### config.mk
export PLATFORM = asap7
export DESIGN_NAME = mac_seq_ctrl
export DESIGN_NICKNAME = d
export VERILOG_FILES = /design/src/rtl/mac_seq_ctrl.sv
export SDC_FILE = /design/constraint.sdc
export NUM_CORES = 1
export LEC_CHECK = 0
export BUFFER_PORTS_ARGS = -buffer_cell BUFx2_ASAP7_75t_R
export CELL_PAD_IN_SITES_DETAIL_PLACEMENT = 1
export CELL_PAD_IN_SITES_GLOBAL_PLACEMENT = 2
export CORE_MARGIN = 3
export CORE_UTILIZATION = 31
export CORNER = BC
export DETAILED_ROUTE_END_ITERATION = 8
export PLACE_DENSITY_LB_ADDON = 0.1
export SYNTH_ARGS = -nofsm -noshare
export SYNTH_HDL_FRONTEND = slang
export SYNTH_SLANG_ARGS = --single-unit
### constraint.sdc
# times in ps, capacitances in fF
create_clock -name clk -period 390 [get_ports clk]
set_input_delay 78 -clock clk [delete_from_list [all_inputs] [get_ports clk]]
set_output_delay 78 -clock clk [all_outputs]
set_load 3 [all_outputs]
### src/rtl/mac_seq_ctrl.sv
// mac_seq_ctrl: sequences one length-N dot product through an 8x8 MAC and returns the result on valid/ready
//   clk, rst                  : clock, async active-high reset
//   start, len, busy, err     : job request, job length, busy flag, illegal-length pulse
//   rd_en, rd_addr            : shared read port to operand buffers A and B
//   a_rdata, b_rdata          : operand data, one cycle after rd_en
//   mac_a, mac_b, mac_count   : MAC operands and 1-based product index
//   mac_out                   : MAC accumulator
//   res_data, res_valid, res_ready : result handshake
module mac_seq_ctrl #(
  parameter int MAX_LEN = 16,
  parameter int ADDR_W  = 5
) (
  input  logic              clk,
  input  logic              rst,
  input  logic              start,
  input  logic [4:0]        len,
  output logic              busy,
  output logic              err,
  output logic              rd_en,
  output logic [ADDR_W-1:0] rd_addr,
  input  logic [7:0]        a_rdata,
  input  logic [7:0]        b_rdata,
  output logic [7:0]        mac_a,
  output logic [7:0]        mac_b,
  output logic [4:0]        mac_count,
  input  logic [20:0]       mac_out,
  output logic [20:0]       res_data,
  output logic              res_valid,
  input  logic              res_ready
);
  localparam logic [2:0] IDLE = 3'd0, FETCH = 3'd1, RUN = 3'd2, CAPTURE = 3'd3, HOLD = 3'd4;
  logic [2:0] state, nxt;
  logic [4:0] n, idx;
  logic ok, run, more;
  assign ok   = (len != 5'd0) && (len <= 5'(MAX_LEN));
  assign run  = state == RUN;
  assign more = idx < n;
  // the final RUN cycle issues no read: operand for idx=N was fetched on the idx=N-1 cycle
  always_comb begin
    nxt = state == IDLE    ? (start && ok ? FETCH : IDLE) :
          state == FETCH   ? RUN :
          run              ? (more ? RUN : CAPTURE) :
          state == CAPTURE ? HOLD :
          state == HOLD    ? (res_ready ? IDLE : HOLD) : IDLE;
  end
  always_ff @(posedge clk or posedge rst) begin
    if (rst) begin
      state    <= IDLE;
      n        <= '0;
      idx      <= '0;
      res_data <= '0;
    end else begin
      state <= nxt;
      if (state == IDLE && start && ok) n <= len;
      idx <= state == FETCH ? 5'd1 : run ? idx + 5'd1 : '0;
      if (state == CAPTURE) res_data <= mac_out;
    end
  end
  assign busy      = state != IDLE;
  assign err       = state == IDLE && start && !ok;
  assign rd_en     = state == FETCH || (run && more);
  assign rd_addr   = run && more ? ADDR_W'(idx) : '0;
  // forcing zero outside RUN makes the MAC accumulate +0, i.e. hold its value
  assign mac_a     = run ? a_rdata : '0;
  assign mac_b     = run ? b_rdata : '0;
  assign mac_count = run ? idx : '0;
  assign res_valid = state == HOLD;
endmodule

=== Word level (Yosys, flattened, before mapping) ===
Index checks and enable logic that the tools add are counted.

* Register bits after elaboration: 34
* Bits of input ports: 46
* Output and inout port bits: 51
* Logic and storage cells: 36

* Add/subtract/negate cells: 1
* Order comparisons: 2
* Eq/ne operators: 4
* Muxes and demuxes: 14
* Reductions and logical operators: 11

{| class="wikitable"
|+ Operators by type and width
! cell !! count
|-
| two-way mux 5 bit || 4
|-
| two-way mux 3 bit || 6
|-
| two-way mux 8 bit || 2
|-
| == test 3 x 2 -> 1 bit (second input constant) || 2
|-
| logical AND 1 bit || 6
|-
| adder 5 x 1 -> 5 bit (second input constant) || 1
|-
| less-or-equal comparator 5 bit (second input constant) || 1
|-
| less-than comparator 5 bit || 1
|-
| nonzero test 5 bit || 1
|-
| == test 3 x 1 -> 1 bit (second input constant) || 1
|-
| == test 3 bit (second input constant) || 1
|-
| logical NOT 3 bit || 1
|-
| nonzero test 3 bit || 1
|-
| two-way mux 1 bit || 2
|-
| logical NOT 1 bit || 1
|-
| logical OR 1 bit || 1
|}

=== Depth between registers and ports, before layout ===
* Depth in word-level cells: 6
* Mapped depth: 6
* Depth with buffers taken out: 5

=== Worst setup path before layout ===
OpenSTA, ideal clock, no wires.

* Path type: register to output
* Start point: reg idx[3]
* End point: out rd_en
* Arrival time: 156.5 ps
* Data required time: 312.0 ps
* Path slack: 155.5 ps
* Cell stages (with the launch flop): 7
* Cell sequence: DFFASRHQNx1 INVx1 AO22x1 OR3x1 AO21x1 BUFx3 NAND2x1

* Longest elaborated chain between the ends: 3

{| class="wikitable"
|+ Ends and longest elaborated chain
! element !! line !! text
|-
| from (decl) || 33 || <nowiki>logic [4:0] n, idx;</nowiki>
|-
| from (signal assigned) || 55 || <nowiki>idx <= state == FETCH ? 5'd1 : run ? idx + 5'd1 : '0;</nowiki>
|-
| less-than comparator 5 bit || 37 || <nowiki>assign more = idx < n;</nowiki>
|-
| logical AND 1 bit || 61 || <nowiki>assign rd_en = state == FETCH || (run && more);</nowiki>
|-
| logical OR 1 bit || 61 ||
|-
| to (decl) || 19 || <nowiki>output logic rd_en,</nowiki>
|}

No other way between the ends.

=== Worst setup path after layout ===
Same ends and word-level chain as after synthesis.

==> impl_metrics.py <==
metrics = {
    "drt": {
        "num_vias": 2044,
        "dr.pass1.iters": 2,
        "ant_nets": 0,
        "wl_per_cell_um": 2.021,
        "drc": 0,
        "drt-total-wl_um": 786,
        "drt_first_iter_violations": 47,
        "via_per_inst": 5.254,
    },
    "critical_path": {
        "path_class": "reg2out",
        "critPathLaunchType": "flip-flop",
        "rr_startpoint": "state[2]$_DFF_PP0_",
        "endpoint": "rd_en",
        "crit_fanout": 6,
        "endpoint_kind": "output port",
        "startpoint": "idx[3]$_DFF_PP0_",
        "worstPathRequired_ps": 312,
        "worstPathArrival_ps": 225,
        "r2r-end": "res_data[19]$_DFFE_PP0P_",
        "ff2ff_path_depth": 5,
        "rrSetupSlack_ps": 189,
    },
    "clock_network": {
        "cts_sinks": 34,
        "cts_resized": 0,
        "cts_hold_buf": 0,
        "clockBufferDepth": 2,
        "cts_tree": "built",
        "cts_root_buf": "BUFx2",
        "cts_setup_buffers": 0,
        "clock_latency_ps": 38,
        "ctsHtreeMaxLevel": 2,
        "cts_buffers": 5,
        "clk_pin_slew_ps": 25,
    },
    "finish": {
        "n_antenna_cell": 0,
        "num-nets-final": 368,
        "syn2layout_area_growth_pct": 38.71,
        "final_cell_mix": "101 x BUFx2, 34 x DFFASRHQNx1, 34 x TIEHIx1",
        "layout.cells.non_filler": 389,
        "layout-drive-gt1-share_pct": 49.85,
        "final_common_cell": "BUFx2",
        "multi_input_area_um2": 11.30,
        "fin_util_pct": 44.96,
        "filler_cell_count": 586,
        "final-seq-area_um2": 12.89,
    },
    "timing": {
        "hold_violations": 0,
        "setup_violations": 0,
        "period_share_pct": 77.75,
        "fin_crit_ps": 303.2,
        "relSlewSlack_pct": 32.91,
        "fin_tns_setup_ps": 0,
        "fmax_mhz": 3298,
        "grt_setup_unrepaired": "false",
        "slew_viol_final": 0,
        "tightestPinTransition_ps": 214.7,
        "fin_skew_ps": 3.256,
    },
    "global_route": {
        "grt_pass1_wl_um": 1161,
        "grt_remaining_overflow": 0,
        "grt_use_total_pct": 4.050,
        "grt_pass1_vias": 1944,
        "grt_max_degree": 44,
    },
    "die": {
        "die_area_um2": 233.3,
        "die_h_um": 15.27,
        "start_util_pct": 32.41,
        "pin_count": 97,
        "core_um2": 82.27,
        "die_w_um": 15.27,
        "rows": 33,
    },
    "yosys": {
        "syn_area_per_cell_um2": 0.1354,
        "syn-cell-area_um2": 26.67,
        "ys_ff_latch": 34,
        "synthDistinctLibCells": 23,
        "yosys_warnings": 1,
        "syn_inst": 197,
        "yosysSeqAreaShare_pct": 48.33,
    },
    "placed_design": {
        "port_buffers": 96,
        "placedCellCount": 381,
        "dp_hpwl_um": 655.3,
        "gp_congestion": 0.5279,
    },
    "pwr": {
        "ir_drop_uv": 3136,
        "p_leak_nw": 18.32,
        "p_per_area_nw_per_um2": 20490,
    },
    "run_status": {
        "status": "complete, no violations",
    },
    "worst_hold_path": {
        "hold_path.class": "in2reg",
        "worst_hold_path.num_cells": 2,
    },
    "flow_run": {
        "max_cap_viol_count": 0,
    },
}
==> state kept, by name, indices dropped and copies added (netlist names) <==
name / count
res_data: 21
n: 5
state: 3
idx: 5
==> cells by family after synthesis <==
kind of cell | after synthesis | synth area share, %
xor+xnor | 3 | 1.859
simple gates | 76 | 25.04
flops | 34 | 48.33
other cells | 1 | 0.1640
compound gates | 38 | 15.47
buf+inv | 45 | 9.131
==> routing by layer <==
layer / vias up / GRT usage (%) / share of wire, % / routed length, um
M2: 1055 / 7.635 / 34 / 264
M6: 0 / 0 / 0 / 0
M3: 121 / 5.990 / 35 / 278
M4: 52 / 3.985 / 19 / 147
M7: - / 0 / 0 / 0
M1: 816 / - / - / -
M5: 0 / 2.890 / 12 / 95
==> cell type report <==
cell class              instances  area share [%]
clock inverters                 1          0.2365
repair buffers                 97           19.16
multi-input cells             117           30.55
inverters                      33           3.902
flip-flops and latches         34           34.84
tie cells                      34           4.020
clock buffers                   7           2.089
well taps                      66           5.203
==> how the worst min path moves through the flow <==
stage / slack, ps / startpoint / end
global placement: 48 / res_data[13]$_DFFE_PP0P_ / res_data[13]$_DFFE_PP0P_
finish: 42 / res_ready / state[2]$_DFF_PP0_
floorplan: 47 / n[0]$_DFFE_PP0P_ / n[0]$_DFFE_PP0P_
detailed placement: 48 / res_data[2]$_DFFE_PP0P_ / res_data[2]$_DFFE_PP0P_
global route: 40 / res_ready / state[2]$_DFF_PP0_
CTS: 41 / res_ready / state[2]$_DFF_PP0_
==> worst max-delay path, cell delays in order, from the launching register on <==
cell	delay, ps
DFFASRHQNx1	59
INVx1	12
AO22x1	23
OR3x1	24
AO21x1	33
NAND2x1	17
BUFx2	19
==> synthesized netlist by cell type (all sizes together) <==
master     number  area, um2
DFFASRHQN      34      12.89
INV            33      1.443
NAND2          29      2.537
OA21           28      2.858
AND2           22      1.925
BUF            12     0.9914
NOR2            9     0.7873
AND3            8     0.6998
OR3             5     0.4374
OAI21           4     0.4666
AOI22           2     0.2916
OR2             2     0.1750
XNOR2           2     0.3353
AO21            1    0.08748
AO22            1     0.1312
OA22            1     0.1458
OAI22           1     0.1458
OR4             1     0.1166
TIEHI           1    0.04374
XOR2            1     0.1604
==> power breakdown <==
part           switching, W   total, W  internal, W  leakage, nW
logic              0.000200   0.000398     0.000198         13.7
registers         0.0000544   0.000265     0.000210         3.98
clock network     0.0000474  0.0000951    0.0000477        0.663
total              0.000302   0.000758     0.000456         18.3
==> metrics by stage <==
stage               hold slack, ps  setup WS (ps)  total power, W  area, um2
floorplan                    46.70          155.5       0.0005679      28.11
global placement             47.61          133.3       0.0006738      36.13
detailed placement           48.12          132.1       0.0006752      36.13
CTS                          40.61          85.72       0.0007695      36.99
global route                 39.57          74.43       0.0007935      36.99
finish                       41.90          86.79       0.0007579      36.99
(Power assumes the default switching activity.)
